File: config.mk
export PLATFORM = ihp-sg13g2
export DESIGN_NAME = data_ram_arbiter_flat
export DESIGN_NICKNAME = d
export VERILOG_FILES = /design/src/rtl/mips_mem_pkg.sv /design/src/rtl/data_ram_arbiter_if.sv /design/src/rtl/rr_pick2.sv /design/src/rtl/data_ram_arbiter.sv /design/src/flat_wrapper.sv
export SDC_FILE = /design/constraint.sdc
export NUM_CORES = 1
export LEC_CHECK = 0
export ABC_AREA = 1
export BUFFER_PORTS_ARGS = -buffer_cell sg13g2_buf_2
export CAP_MARGIN = 20
export CORE_ASPECT_RATIO = 1.2
export CORE_MARGIN = 18
export CORE_UTILIZATION = 56
export CTS_CLUSTER_SIZE = 7
export DETAILED_ROUTE_END_ITERATION = 16
export PLACE_DENSITY_LB_ADDON = 0.1
export SYNTH_ARGS = -nofsm -noshare
export SYNTH_HDL_FRONTEND = slang
export SYNTH_SLANG_ARGS = --single-unit
File: constraint.sdc
create_clock -name clk -period 2.6 [get_ports clk]
set_clock_uncertainty 0.1 [all_clocks]
set_input_delay 0.13 -clock clk [delete_from_list [all_inputs] [get_ports clk]]
set_output_delay 0.13 -clock clk [all_outputs]
set_load 0.005 [all_outputs]
File: src/rtl/mips_mem_pkg.sv
// rtl/mips_mem_pkg.sv - shared memory-side constants and arbiter FSM state encodings
package mips_mem_pkg;

    localparam int DEF_AW = 32;
    localparam int DEF_DW = 32;

    typedef enum logic [1:0] {
        ST_IDLE    = 2'd0,
        ST_ISSUE   = 2'd1,
        ST_CAPTURE = 2'd2,
        ST_ACK     = 2'd3
    } arb_state_t;

endpackage

File: src/rtl/data_ram_arbiter_if.sv
// rtl/data_ram_arbiter_if.sv - requester ports and RAM strobes of the data RAM arbiter
interface data_ram_arbiter_if #(
    parameter int AW = mips_mem_pkg::DEF_AW,
    parameter int DW = mips_mem_pkg::DEF_DW
);
    logic          req0;
    logic          req1;
    logic          we0;
    logic          we1;
    logic [AW-1:0] addr0;
    logic [AW-1:0] addr1;
    logic [DW-1:0] wdata0;
    logic [DW-1:0] wdata1;
    logic          ack0;
    logic          ack1;
    logic [DW-1:0] rdata0;
    logic [DW-1:0] rdata1;
    logic          busy;
    logic          m_read;
    logic          m_write;
    logic [AW-1:0] m_addr;
    logic [DW-1:0] m_din;
    logic [DW-1:0] m_dout;

    modport slave (
        input  req0, req1, we0, we1, addr0, addr1, wdata0, wdata1, m_dout,
        output ack0, ack1, rdata0, rdata1, busy, m_read, m_write, m_addr, m_din
    );

    modport master (
        output req0, req1, we0, we1, addr0, addr1, wdata0, wdata1, m_dout,
        input  ack0, ack1, rdata0, rdata1, busy, m_read, m_write, m_addr, m_din
    );

endinterface

File: src/rtl/rr_pick2.sv
// rtl/rr_pick2.sv - combinational two-way request picker; DATA_ARB_FIXED_PRIO_EN selects fixed port-0 priority
module rr_pick2 (
    input  logic req0,
    input  logic req1,
    input  logic last_grant,
    output logic grant,
    output logic valid
);

    assign valid = req0 | req1;

`ifdef DATA_ARB_FIXED_PRIO_EN
    logic unused_last_grant;
    assign unused_last_grant = last_grant;
    assign grant = ~req0;
`else
    // On a tie the port that did not win last time goes next.
    assign grant = (req0 & req1) ? ~last_grant : ~req0;
`endif

endmodule

File: src/rtl/data_ram_arbiter.sv
// rtl/data_ram_arbiter.sv - two-port arbiter driving a single-port data RAM with registered read
module data_ram_arbiter
    import mips_mem_pkg::*;
#(
    parameter int AW = DEF_AW,
    parameter int DW = DEF_DW
) (
    input  logic               clk,
    input  logic               rst,
    data_ram_arbiter_if.slave  bus
);

    arb_state_t    state;
    arb_state_t    state_nx;
    logic          pick_grant;
    logic          pick_valid;
    logic          grant_q;
    logic          we_q;
    logic          last_grant;
    logic [AW-1:0] addr_q;
    logic [DW-1:0] din_q;
    logic [DW-1:0] rdata0_q;
    logic [DW-1:0] rdata1_q;

    rr_pick2 u_pick (
        .req0       (bus.req0),
        .req1       (bus.req1),
        .last_grant (last_grant),
        .grant      (pick_grant),
        .valid      (pick_valid)
    );

    always_ff @(posedge clk) begin
        if (!rst) begin
            state <= ST_IDLE;
        end else begin
            state <= state_nx;
        end
    end

    always_comb begin
        state_nx    = state;
        bus.m_read  = 1'b0;
        bus.m_write = 1'b0;
        bus.ack0    = 1'b0;
        bus.ack1    = 1'b0;
        bus.busy    = (state != ST_IDLE);
        case (state)
            ST_IDLE: begin
                if (pick_valid) begin
                    state_nx = ST_ISSUE;
                end
            end
            ST_ISSUE: begin
                bus.m_read  = ~we_q;
                bus.m_write = we_q;
                state_nx    = we_q ? ST_ACK : ST_CAPTURE;
            end
            ST_CAPTURE: begin
                state_nx = ST_ACK;
            end
            ST_ACK: begin
                bus.ack0 = ~grant_q;
                bus.ack1 = grant_q;
                state_nx = ST_IDLE;
            end
            default: begin
                state_nx = ST_IDLE;
            end
        endcase
    end

    // Request fields are copied at grant so later changes by the requester are ignored.
    always_ff @(posedge clk) begin
        if (!rst) begin
            grant_q    <= 1'b0;
            we_q       <= 1'b0;
            last_grant <= 1'b1;
            addr_q     <= '0;
            din_q      <= '0;
            rdata0_q   <= '0;
            rdata1_q   <= '0;
        end else begin
            if (state == ST_IDLE && pick_valid) begin
                grant_q    <= pick_grant;
                last_grant <= pick_grant;
                we_q       <= pick_grant ? bus.we1    : bus.we0;
                addr_q     <= pick_grant ? bus.addr1  : bus.addr0;
                din_q      <= pick_grant ? bus.wdata1 : bus.wdata0;
            end
            if (state == ST_CAPTURE) begin
                if (grant_q) begin
                    rdata1_q <= bus.m_dout;
                end else begin
                    rdata0_q <= bus.m_dout;
                end
            end
        end
    end

    assign bus.m_addr = addr_q;
    assign bus.m_din  = din_q;
    assign bus.rdata0 = rdata0_q;
    assign bus.rdata1 = rdata1_q;

endmodule

File: src/flat_wrapper.sv
// flat-port wrapper written by rule: the top's interface ports become plain ports
module data_ram_arbiter_flat import mips_mem_pkg::*;
#(
    parameter int AW = DEF_AW,
    parameter int DW = DEF_DW
)
  (clk, rst, bus_req0, bus_req1, bus_we0, bus_we1, bus_addr0, bus_addr1, bus_wdata0, bus_wdata1, bus_m_dout, bus_ack0, bus_ack1, bus_rdata0, bus_rdata1, bus_busy, bus_m_read, bus_m_write, bus_m_addr, bus_m_din);
  data_ram_arbiter_if #(.AW(AW), .DW(DW)) bus_i ();
  input  logic clk;
  input  logic rst;
  input wire logic [$bits(bus_i.req0)-1:0] bus_req0;
  input wire logic [$bits(bus_i.req1)-1:0] bus_req1;
  input wire logic [$bits(bus_i.we0)-1:0] bus_we0;
  input wire logic [$bits(bus_i.we1)-1:0] bus_we1;
  input wire logic [$bits(bus_i.addr0)-1:0] bus_addr0;
  input wire logic [$bits(bus_i.addr1)-1:0] bus_addr1;
  input wire logic [$bits(bus_i.wdata0)-1:0] bus_wdata0;
  input wire logic [$bits(bus_i.wdata1)-1:0] bus_wdata1;
  input wire logic [$bits(bus_i.m_dout)-1:0] bus_m_dout;
  output wire logic [$bits(bus_i.ack0)-1:0] bus_ack0;
  output wire logic [$bits(bus_i.ack1)-1:0] bus_ack1;
  output wire logic [$bits(bus_i.rdata0)-1:0] bus_rdata0;
  output wire logic [$bits(bus_i.rdata1)-1:0] bus_rdata1;
  output wire logic [$bits(bus_i.busy)-1:0] bus_busy;
  output wire logic [$bits(bus_i.m_read)-1:0] bus_m_read;
  output wire logic [$bits(bus_i.m_write)-1:0] bus_m_write;
  output wire logic [$bits(bus_i.m_addr)-1:0] bus_m_addr;
  output wire logic [$bits(bus_i.m_din)-1:0] bus_m_din;
  assign bus_i.req0 = bus_req0;
  assign bus_i.req1 = bus_req1;
  assign bus_i.we0 = bus_we0;
  assign bus_i.we1 = bus_we1;
  assign bus_i.addr0 = bus_addr0;
  assign bus_i.addr1 = bus_addr1;
  assign bus_i.wdata0 = bus_wdata0;
  assign bus_i.wdata1 = bus_wdata1;
  assign bus_i.m_dout = bus_m_dout;
  assign bus_ack0 = bus_i.ack0;
  assign bus_ack1 = bus_i.ack1;
  assign bus_rdata0 = bus_i.rdata0;
  assign bus_rdata1 = bus_i.rdata1;
  assign bus_busy = bus_i.busy;
  assign bus_m_read = bus_i.m_read;
  assign bus_m_write = bus_i.m_write;
  assign bus_m_addr = bus_i.m_addr;
  assign bus_m_din = bus_i.m_din;
  data_ram_arbiter #(.AW(AW), .DW(DW)) u_core (.clk(clk), .rst(rst), .bus(bus_i));
endmodule
# [Word-level counts from Yosys, hierarchy flattened]
# Cells that the tools add are included.
[word_totals] out_inout_bits=133 reg_bits=133
[classes] eq_ne=4 n_bitwise=6 n_mux=11 reduce_logical=5
[op_table] cell="$mux 32" n=2
[op_table] cell="$pmux 2 s4" n=1
[op_table] cell="$mux 1" n=7
[op_table] cell="$eq 2x2->1 const B" n=2
[op_table] cell="$not 1->1" n=4
[op_table] cell="$reduce_and 2->1" n=2
[op_table] cell="$eq 2x1->1 const B" n=1
[op_table] cell="$logic_not 2->1" n=1
[op_table] cell="$mux 2" n=1
[op_table] cell="$ne 2x1->1 const B" n=1
[op_table] cell="$reduce_bool 2->1" n=1
[op_table] cell="$and 1x1->1" n=1
[op_table] cell="$logic_and 1x1->1" n=1
[op_table] cell="$or 1x1->1" n=1

# [Longest topological paths before layout]
# Gate-level depths: netlist of run 1.
[logic_depth] ltp_word=3 mapped_depth=10

# [By module]
# A second synthesis of run 1 with hierarchy kept.
[hier_totals] hier_cells=1063 hier_area_um2=13395.7
[modules_own_cells] module="data_ram_arbiter" seq_area_each_um2=6515.5 area_each_um2=13364.9 instances=1 cells_each=1059
[modules_own_cells] module="rr_pick2" seq_area_each_um2=0.0 area_each_um2=30.8 instances=1 cells_each=4

# [Worst setup path before layout of run 1]
# OpenSTA, ideal clock, no wires.
[synth_path] kind="reg2reg" startpoint="register u_core.state[0]" endpoint="register u_core.din_q[29] (netlist: u_core.bus.m_din[29])" synth_period_minus_slack_ps=952 path_slack_ps=1648 arrival_time_ps=735 path_stages_with_launch=10 cell_sequence="dfrbpq_1 > nor2_2 > nand2_2 > buf_8 > inv_8 > buf_16 > buf_16 > nand2_2 > nor2b_2 > nor2b_2"
[synth_via] elab_chain_len=2
[synth_lines] element="start, declared" line="data_ram_arbiter.sv:13" text="arb_state_t state;"
[synth_lines] element="start signal, assigned" line="data_ram_arbiter.sv:37" text="state <= state_nx;"
[synth_lines] element="$logic_not 2->1" line="data_ram_arbiter.sv:84" text="if (state == ST_IDLE && pick_valid) begin"
[synth_lines] element="$logic_and 1x1->1" line="data_ram_arbiter.sv:84"
[synth_lines] element="end signal, assigned" line="data_ram_arbiter.sv:89" text="din_q <= pick_grant ? bus.wdata1 : bus.wdata0;"
[synth_lines] element="end, declared" line="data_ram_arbiter.sv:21" text="logic [DW-1:0] din_q;"
# Every way passes these cells.
# A chain may end at the register's enable or synchronous reset.

# [Final worst setup path of run 1]
[layout_path] startpoint="register u_core.last_grant" endpoint="register u_core.addr_q[30] (netlist: u_core.bus.m_addr[30])"
[layout_via] elab_chain_len=3
[layout_lines] element="start, declared" line="data_ram_arbiter.sv:19" text="logic last_grant;"
[layout_lines] element="start signal, assigned" line="data_ram_arbiter.sv:86" text="last_grant <= pick_grant;"
[layout_lines] element="$not 1->1" line="rr_pick2.sv:18" text="assign grant = (req0 & req1) ? ~last_grant : ~req0;"
[layout_lines] element="$mux 1" line="rr_pick2.sv:18"
[layout_lines] element="$mux 32" line="data_ram_arbiter.sv:88" text="addr_q <= pick_grant ? bus.addr1 : bus.addr0;"
[layout_lines] element="end signal, assigned" line="data_ram_arbiter.sv:88"
[layout_lines] element="end, declared" line="data_ram_arbiter.sv:20" text="logic [AW-1:0] addr_q;"
# Every way passes these cells.

==> results of run 1 <==
through the flow:
step / setup WS (ns) / util [%]
floorplan: 1.65 / -
CTS: 0.791 / 88.5
finish: 0.724 / 88.5
global placement: 0.983 / 70.7
detailed placement: 0.901 / 70.7
global route: 0.552 / 88.5
registers in the layout, summed over array words and instances, names as in the netlist:
| name | flops |
|---|---|
| u_core.bus.m_addr | 32 |
| u_core.bus.m_din | 32 |
| u_core.bus.rdata0 | 32 |
| u_core.bus.rdata1 | 32 |
| u_core.grant_q | 1 |
| u_core.last_grant | 1 |
| u_core.state | 2 |
| u_core.we_q | 1 |
cell type report:
type	instances	area [um2]
Timing Repair Buffer	542	5950
Inverter	107	604
Clock buffer	49	1500
Multi-Input combinational cell	572	5280
Clock inverter	5	27.2
Fill cell	713	2700
Sequential cell	133	6520
Tie cell	133	965
logic make-up after synthesis:
logic type / after synthesis / synth area share [%]
AOI/OAI and AO/OA: 164 / 12.1
other: 1 / 0.0534
buffers and inverters: 165 / 13.2
and+or+nand+nor: 408 / 26.7
DFF: 133 / 47.9
tightest hold or removal path, cell delays in order:
cell     delay, ns
buf_2         0.07
nor2_2        0.04
inv_1         0.05
o21ai_1       0.06
nor2_1        0.06
layout by cell type (no fill, tap or decap), types with 16 or more instances in the layout:
cell,count
buf_8,33
inv_1,108
a21oi_2,30
dfrbpq_1,133
nand2_2,42
dlygate4sd3_1,163
nor2_1,68
nand2_1,160
o21ai_1,65
tiehi,133
nor2b_2,67
buf_1,81
nor2b_1,63
buf_16,16
buf_2,298
a21oi_1,69
report_power, final:
part	switching, mW	internal, mW
logic	0.512	0.596
registers	0.0765	3.02
clock network	0.775	1.83
worst max-delay path by stage:
stage | from | end | cells after the start
after global routing | u_core.last_grant | u_core.bus.m_addr[30] | 9
after CTS | u_core.last_grant | u_core.bus.m_din[15] | 9
final | u_core.last_grant | u_core.bus.m_addr[30] | 9
after floorplan | u_core.state[0] | u_core.bus.m_din[29] | 9
after global placement | bus_req0 | u_core.bus.m_addr[9] | 10
after detailed placement | bus_req0 | u_core.bus.m_addr[9] | 10
metal layers:
layer   global-route usage (%)  vias to the layer above  share of wire, %
Metal5                       0                        -            0.0073
Metal4                    2.12                        2               9.4
Metal3                    19.9                      466                38
Metal2                    40.2                     3789                53
Metal1                       -                     3989                 -
what timing repair did:
| action | CTS | global route |
|---|---|---|
| setup buffers | 0 | 0 |
| endpoints found under the hold margin | 129 | 0 |
| setup endpoints to repair | 0 | 0 |
| hold buffers | 163 | 0 |
==> flow_summary.json, run 1 <==
{
  "worstHoldStart": "bus_req1",
  "yosysTopAreaCellShare_pct": 47.9,
  "critical_path_class": "flip-flop to flip-flop",
  "antenna_found_initial": 0,
  "wl_metal4_um": 3890,
  "die_width_um": 178,
  "yosys-top-cells-count": "160 x nand2_1, 133 x dfrbpq_1, 103 x inv_1, 69 x a21oi_1, 68 x nor2_1",
  "ys.flop_type": "dfrbpq_1",
  "firstDrtPassIters": 5,
  "placed_cells": 1324,
  "yosysMostFrequentCell": "nand2_1",
  "dieArea_um2": 36800,
  "drt-vias-per-instance": 5.35,
  "cp-start-kind": "flip-flop",
  "fp-row-count": 44,
  "crit_top_cell": "buf_1",
  "drt_iter0_drc": 689,
  "drtAntennaViolNets": 0,
  "total_power_mw": 6.81,
  "cp_num_buf_inv": 5,
  "hold_violations": 0,
  "crit_required_ns": 2.74,
  "maxCapViolations": 0,
  "stdcell_count": 1541,
  "cp_top_family": "buffers and inverters",
  "wire_per_inst_um": 26.8,
  "synth.area.top_cells": "dfrbpq_1 48%, nand2_1 8.5%, nor2b_2 6.3%, a21oi_1 4.6%, o21ai_1 4.3%",
  "clk_path_buf_depth": 3,
  "avgSynthCellArea_um2": 15.6,
  "gr-total-overflow": 0,
  "fin_crit_ns": 1.88,
  "root_buffer": "buf_8",
  "synthCells": 871,
  "diodes": 0,
  "vias": 8246,
  "cts.sink_count": 133,
  "grt_pass1_wl_um": 61600,
  "tap_cells": 0,
  "worst_path_max_delay_cell": "dlygate4sd3_1",
  "worst_setup_path_end_kind": "flip-flop",
  "rr_startpoint": "u_core.last_grant",
  "peakVddDrop_uv": 9920,
  "ctsResizeCount": 0,
  "io_buffers": 298,
  "clk_latency_ns": 0.36,
  "synth_area_um2": 13600,
  "status": "complete, but fails checks",
  "power_leakage_nw": 395,
  "numCtsBuffers": 49,
  "core_area_um2": 23600,
  "drc": 0,
  "crit_chain": "inv_2 > a21oi_2 > buf_1 > buf_1 > buf_1 > nand2_1 > nor2b_2 > dlygate4sd3_1 > nor2b_2",
  "r2r_end": "u_core.bus.m_addr[30]",
  "slew_headroom_pct": 89.1,
  "setup_viol": 0,
  "yosys.area.top_type": "dfrbpq_1",
  "grt_pass1_vias": 8299,
  "cts-htree-levels": 5,
  "reg2reg_depth": 9,
  "hpwlAfterDp_um": 26000,
  "yosysWarnings": 1,
  "report.final.slew_viol_count": 0,
  "die_h_um": 207,
  "postPlaceCellArea_um2": 16700,
  "wl_um": 41200,
  "synth-seq-cells": 133,
  "fmax_mhz": 533,
  "p_per_area_nw_per_um2": 326,
  "min_to": "u_core.state[0]",
  "min_path_type": "primary input to flip-flop",
  "wl_metal2_um": 21700,
  "slowest_delay_ns": 0.41,
  "place.gp.congestion": 0.583,
  "failed_checks": "max-fanout violations",
  "grtUsageTotal_pct": 15.0,
  "ys_types": 24,
  "rsz0062_at_grt": "no",
  "drv_fanout": 1,
  "final_area_um2": 20800,
  "crit_fanout": 8,
  "area_growth_pct": 53.3,
  "clk_pin_slew_ns": 0.03,
  "wl_metal3_um": 15700,
  "fin_setup_tns_ns": 0,
  "tritoncts": "done",
  "fin_nets": 1704,
  "hold_depth": 5,
  "reg2reg_slack_ns": 0.72,
  "io_pins": 299,
  "tightest_slew_ns": 0.274,
  "yosysSeqAreaShare_pct": 47.9,
  "drive_gt1_share_pct": 32.1,
  "crit_arrival_ns": 2.01,
  "start_util_pct": 57.7,
  "grt_max_degree": 17,
  "min_period_over_period_pct": 72.1,
  "hold_ws_ns": 0.0377
}
(Power assumes the default switching activity.)
==> inputs of run 2 (changes only) <==
Settings changed: CORE_UTILIZATION 56 to 47.
Clock period 2.6 ns to 1.55 ns, I/O delays scaled along.
==> run 2 against run 1 <==
  * Critical path type unchanged
  * Sequential share of layout area decreased by 0.23 points
  * Global-route usage shrank 3.7 points
  * Non-clock buffer count rose by 13
  * Final area increased by 0.75%
  * Largest cell class unchanged
  * Largest power group unchanged
  * Wire length shrank 13%
  * Worst hold slack lost 0.024 ns
  * Clock power grew 66%
  * The flow still finishes with violations (max-fanout violations)
==> flow_summary.json, run 2 (same netlist as run 1, synthesis figures left out) <==
{
  "postPlaceCellArea_um2": 16800,
  "wire_per_inst_um": 23.0,
  "rsz0062_at_grt": "no",
  "diodes": 0,
  "post-route-util_pct": 73.1,
  "r2r_end": "u_core.bus.m_din[24]",
  "worstHoldStart": "bus_req0",
  "root_buffer": "buf_8",
  "io_pins": 299,
  "grt_pass1_wl_um": 54100,
  "drtAntennaViolNets": 0,
  "firstDrtPassIters": 5,
  "hpwlAfterDp_um": 26200,
  "setup_viol": 0,
  "fin_nets": 1717,
  "drv_fanout": 1,
  "drt_iter0_drc": 364,
  "final_cell_mix": "314 x buf_2, 165 x dlygate4sd3_1, 160 x nand2_1, 133 x dfrbpq_1, 133 x tiehi",
  "gr-total-overflow": 0,
  "dieArea_um2": 42500,
  "fp-row-count": 49,
  "hold_violations": 0,
  "start_util_pct": 47.4,
  "io_buffers": 298,
  "tritoncts": "done",
  "maxCapViolations": 0,
  "die_h_um": 222,
  "report.final.slew_viol_count": 0,
  "p_per_area_nw_per_um2": 534,
  "placed_cells": 1334,
  "p_comb_share_pct": 15.3,
  "place.gp.congestion": 0.583,
  "fin_setup_tns_ns": 0,
  "switching_share_pct": 19.1,
  "critical_path_class": "flip-flop to flip-flop",
  "final_area_um2": 21000,
  "worst_setup_path_end_kind": "flip-flop",
  "p_int_mw": 9.07,
  "fmax_mhz": 676,
  "hold_ws_ns": 0.0140,
  "power_leakage_nw": 676,
  "drc": 0,
  "reg2reg_depth": 8,
  "area_growth_pct": 54.5,
  "clk_path_buf_depth": 3,
  "fillers": 1295,
  "numCtsBuffers": 49,
  "p_clk_share_pct": 38.4,
  "stdcell_count": 1554,
  "crit_fanout": 8,
  "hold_depth": 5,
  "crit_required_ns": 1.70,
  "min_period_over_period_pct": 95.4,
  "min_path_type": "primary input to flip-flop",
  "rr_startpoint": "u_core.state[0]",
  "clk_latency_ns": 0.37,
  "cp-start-kind": "flip-flop",
  "fin_ws_ns": 0.0710,
  "die_width_um": 191,
  "status": "complete, but fails checks",
  "wl_um": 35800,
  "slew_headroom_pct": 86.4,
  "reg2reg_slack_ns": 0.07,
  "crit_arrival_ns": 1.63,
  "peakVddDrop_uv": 8350,
  "final_common_cell": "buf_2",
  "drt-vias-per-instance": 4.77,
  "clk_pin_slew_ns": 0.02,
  "tap_cells": 0,
  "fin_crit_ns": 1.48,
  "post-place-ws_ns": 0.196,
  "antenna_found_initial": 0,
  "min_to": "u_core.grant_q",
  "p_sw_mw": 2.14,
  "failed_checks": "max-fanout violations",
  "cts-htree-levels": 5,
  "cts.sink_count": 133,
  "grt_pass1_vias": 7710,
  "grt_max_degree": 17,
  "core_area_um2": 28700,
  "tightest_slew_ns": 0.341,
  "total_power_mw": 11.2,
  "vias": 7413,
  "grtUsageTotal_pct": 11.2,
  "pwr-share-seq_pct": 46.2,
  "drive_gt1_share_pct": 32.9
}
-- run 2: changes by cell type in the layout (fill, tap and decap cells not counted) --
cell	delta
buf_1	-7
buf_2	+16
buf_4	+2
dlygate4sd3_1	+2
-- run 2: what timing repair did --
item	4_1_cts	5_1_grt
setup buffers	0	1
resized for setup	0	2
hold buffers	165	0
hold endpoints to repair	130	0
endpoints found under the setup margin	0	17
-- run 2: how the worst max path moves through the flow --
stage	cells past startpoint	startpoint	endpoint	slack, ns
floorplan	9	u_core.state[0]	u_core.bus.m_din[29]	0.60
global placement	7	u_core.state[0]	u_core.bus.m_addr[23]	0.24
detailed placement	7	u_core.state[0]	u_core.bus.m_addr[20]	0.20
CTS	8	u_core.last_grant	u_core.bus.m_addr[15]	0.02
global route	8	u_core.last_grant	u_core.bus.m_din[26]	0.001
finish	8	u_core.state[0]	u_core.bus.m_din[24]	0.07
-- run 2: power groups by stage --
stage	clock network [mW]	registers [mW]	logic [mW]
final	4.31	5.18	1.72
after floorplan	0	5.19	0.999
after global routing	4.54	5.21	1.89
after detailed placement	0	5.22	1.40
after CTS	4.34	5.18	1.71
after global placement	0	5.21	1.39
-- run 2: critical path, cell delays in order, from the launching register on --
cell and delay [ns]:
dfrbpq_1 0.22, nor2_2 0.09, nand2_2 0.17, inv_8 0.06, buf_1 0.18, nand2_2 0.09
nor2b_2 0.05, dlygate4sd3_1 0.38, nor2b_2 0.03
-- run 2: area by class of cell --
type | instances | area, um2 | area share (%)
tie cells | 133 | 965 | 4.60
clock inverters | 5 | 27.2 | 0.130
inverters | 107 | 604 | 2.88
clock buffers | 49 | 1500 | 7.16
multi-input cells | 572 | 5280 | 25.1
flip-flops and latches | 133 | 6520 | 31.0
repair buffers | 555 | 6110 | 29.1
-- run 2: routing by layer --
layer   wire (um)  track usage (%)  up-vias
Metal1          -                -     4002
Metal2      19300             29.4     3236
Metal3      15200             16.8      173
Metal4       1320            0.116        2
Metal5          6                0        -
==> inputs of run 3 (changes only) <==
Settings changed: ABC_AREA 1 to unset, CORE_UTILIZATION 47 to 46, GPL_ROUTABILITY_DRIVEN set to 0.
==> run 3 against run 2 <==
  * Sequential power is 1% lower
  * Critical path type is now primary input to flip-flop
  * Power is 1.2% lower
  * Final area is 0.64% higher
  * Cell count is 4.4% lower
  * First-iteration DRC count is 87% higher
  * Sequential share of layout area is 0.19 points lower
  * Area after synthesis is 4.2% lower
  * Combinational power is 6% lower
  * Setup slack worse by 0.0051 ns
  * The flow still finishes with violations (max-fanout violations)
  * Clock-buffer cell count stayed put
==> flow_summary.json, run 3 <==
{
  "cp_top_family": "buffers and inverters",
  "rr_startpoint": "u_core.state[0]",
  "slew_headroom_pct": 90.0,
  "numCtsBuffers": 49,
  "drt_iter0_drc": 680,
  "cp_num_buf_inv": 6,
  "crit_fanout": 7,
  "yosysWarnings": 1,
  "min_path_type": "primary input to flip-flop",
  "core_area_um2": 27800,
  "worst_setup_path_end_kind": "flip-flop",
  "multi_input_area_um2": 5100,
  "vias": 8663,
  "firstDrtPassIters": 5,
  "drc": 0,
  "reg2reg_slack_ns": 0.08,
  "min_period_over_period_pct": 95.7,
  "power_leakage_nw": 618,
  "p_per_area_nw_per_um2": 524,
  "worst_path_max_delay_cell": "dlygate4sd3_1",
  "clk_latency_ns": 0.36,
  "fmax_mhz": 674,
  "cts-htree-levels": 5,
  "report.final.slew_viol_count": 0,
  "grt_pass1_vias": 8475,
  "io_buffers": 298,
  "fin_nets": 1648,
  "worstHoldStart": "bus_addr0[2]",
  "hpwlAfterDp_um": 29100,
  "crit_required_ns": 1.69,
  "failed_checks": "max-fanout violations",
  "synthSimpleGateAreaFrac_pct": 13.1,
  "wire_per_inst_um": 27.8,
  "crit_arrival_ns": 1.63,
  "maxCapViolations": 0,
  "ys_types": 26,
  "hold_violations": 0,
  "ys.flop_type": "dfrbpq_1",
  "fin_crit_ns": 1.48,
  "antenna_found_initial": 0,
  "final_cell_mix": "314 x buf_2, 162 x dlygate4sd3_1, 136 x buf_1, 133 x tiehi, 132 x dfrbpq_1",
  "synthCells": 778,
  "grt_max_degree": 17,
  "reg2reg_depth": 7,
  "r2r_end": "u_core.bus.m_din[28]",
  "start_util_pct": 46.9,
  "drive_gt1_share_pct": 25.5,
  "final_common_cell": "buf_2",
  "yosys.area.top_type": "dfrbpq_1",
  "slowest_delay_ns": 0.39,
  "tritoncts": "done",
  "synth_area_um2": 13000,
  "hold_depth": 4,
  "gr-total-overflow": 0,
  "drv_fanout": 1,
  "dieArea_um2": 41800,
  "drt-vias-per-instance": 5.83,
  "fin_setup_tns_ns": 0,
  "tap_cells": 0,
  "post-place-ws_ns": 0.285,
  "clk_path_buf_depth": 3,
  "diodes": 0,
  "die_width_um": 190,
  "synth_mux_area_share_pct": 0,
  "yosysSeqAreaShare_pct": 50.0,
  "setup_viol": 0,
  "synth_xor_xnor_area_share_pct": 0,
  "fp-row-count": 48,
  "status": "complete, but fails checks",
  "min_to": "u_core.bus.m_addr[2]",
  "fin_ws_ns": 0.0660,
  "grtUsageTotal_pct": 12.9,
  "yosys-top-cells-count": "133 x dfrbpq_1, 130 x a221oi_1, 99 x o21ai_1, 68 x inv_1, 67 x a21oi_1",
  "peakVddDrop_uv": 5290,
  "synth.area.top_cells": "dfrbpq_1 50%, a221oi_1 14%, o21ai_1 6.9%, a21oi_1 4.7%, and2_1 4.6%",
  "area_growth_pct": 62.2,
  "yosysMostFrequentCell": "dfrbpq_1",
  "die_h_um": 220,
  "drtAntennaViolNets": 0,
  "io_pins": 299,
  "synth_compound_area_share_pct": 26.0,
  "avgSynthCellArea_um2": 16.8,
  "stdcell_count": 1485,
  "placed_cells": 1262,
  "synth_comb_area_leader": "compound AO/OA/AOI/OAI gates",
  "cts.sink_count": 133,
  "seq_area_um2": 6520,
  "wl_um": 41300,
  "tightest_slew_ns": 0.251,
  "fillers": 1138,
  "grt_pass1_wl_um": 61400,
  "crit_chain": "dlygate4sd3_1 > buf_2 > nor2b_2 > buf_8 > buf_8 > buf_1 > o21ai_1 > a221oi_1 > dlygate4sd3_1",
  "clk_pin_slew_ns": 0.03,
  "critical_path_class": "primary input to flip-flop",
  "yosysTopAreaCellShare_pct": 50.0,
  "root_buffer": "buf_8",
  "synth-seq-cells": 133,
  "cp-start-kind": "primary input"
}
run 3: changes by cell type after synthesis, moves of 41 or more:
cell | previous run | this run
a221oi_1 | 0 | 130
nand2_1 | 160 | 33
and2_1 | 0 | 66
nor2_1 | 68 | 2
nor2b_2 | 67 | 1
nor2b_1 | 63 | 1
nand2_2 | 42 | 1
run 3: logic make-up after synthesis:
logic type | count (synthesis)
compound gates | 296
simple gates | 179
buf+inv | 169
flops | 133
other cells | 1
run 3: layout make-up:
class                           count  share of cell area (%)
Tie cell                          133                    4.57
Inverter                           70                    1.85
Clock buffer                       49                    7.12
Timing Repair Buffer              620                    31.4
Multi-Input combinational cell    475                    24.1
Sequential cell                   133                    30.8
Clock inverter                      5                   0.129
run 3: stage by stage:
| step | cell area (um2) | util [%] | hold WS [ns] | total power [mW] |
|---|---|---|---|---|
| 4_1_cts | 21000 | 75.7 | 0.00190 | 11.0 |
| 6_report | 21100 | 76.1 | 0.00801 | 11.1 |
| 5_1_grt | 21100 | 76.1 | 0.00875 | 11.4 |
| 3_5_place_dp | 16900 | 60.7 | 0.138 | 6.40 |
| 3_3_place_gp | 16900 | 60.7 | 0.139 | 6.38 |
| 2_1_floorplan | 14000 | - | 0.0429 | 5.83 |
run 3: routing by layer:
layer / up-vias / track usage [%] / part of all wire, % / routed length, um
Metal2: 4005 / 34.3 / 52 / 21600
Metal3: 414 / 18.1 / 41 / 16800
Metal5: - / 0 / 0.022 / 9
Metal1: 4240 / - / - / -
Metal4: 4 / 1.43 / 6.9 / 2850
run 3: how the worst max path moves through the flow:
stage               slack [ns]              start  cells past startpoint                   end
floorplan                 0.59    u_core.state[1]                      7   u_core.bus.m_din[0]
global placement          0.31  u_core.last_grant                      5  u_core.bus.m_din[13]
detailed placement        0.28  u_core.last_grant                      5  u_core.bus.m_addr[1]
CTS                      0.003    u_core.state[0]                      6   u_core.bus.m_din[2]
global route            -0.002    u_core.state[0]                      7  u_core.bus.m_din[28]
finish                    0.07           bus_req1                      9           u_core.we_q
run 3: what timing repair did:
action	4_1_cts	5_1_grt
setup buffers	0	7
hold buffers	162	0
gates resized for setup	0	8
hold endpoints to repair	132	0
setup endpoints to repair	0	7
run 3: tightest hold or removal path: cells and delay by family:
kind,cells,cell delay (ns)
buffers and inverters,1,0.06
AO/OA/AOI/OAI,2,0.21
AND/OR/NAND/NOR,1,0.08
run 3: where the power goes:
part	switching [mW]	internal [mW]
logic	0.786	0.822
clock network	1.29	3.06
registers	0.104	5.00
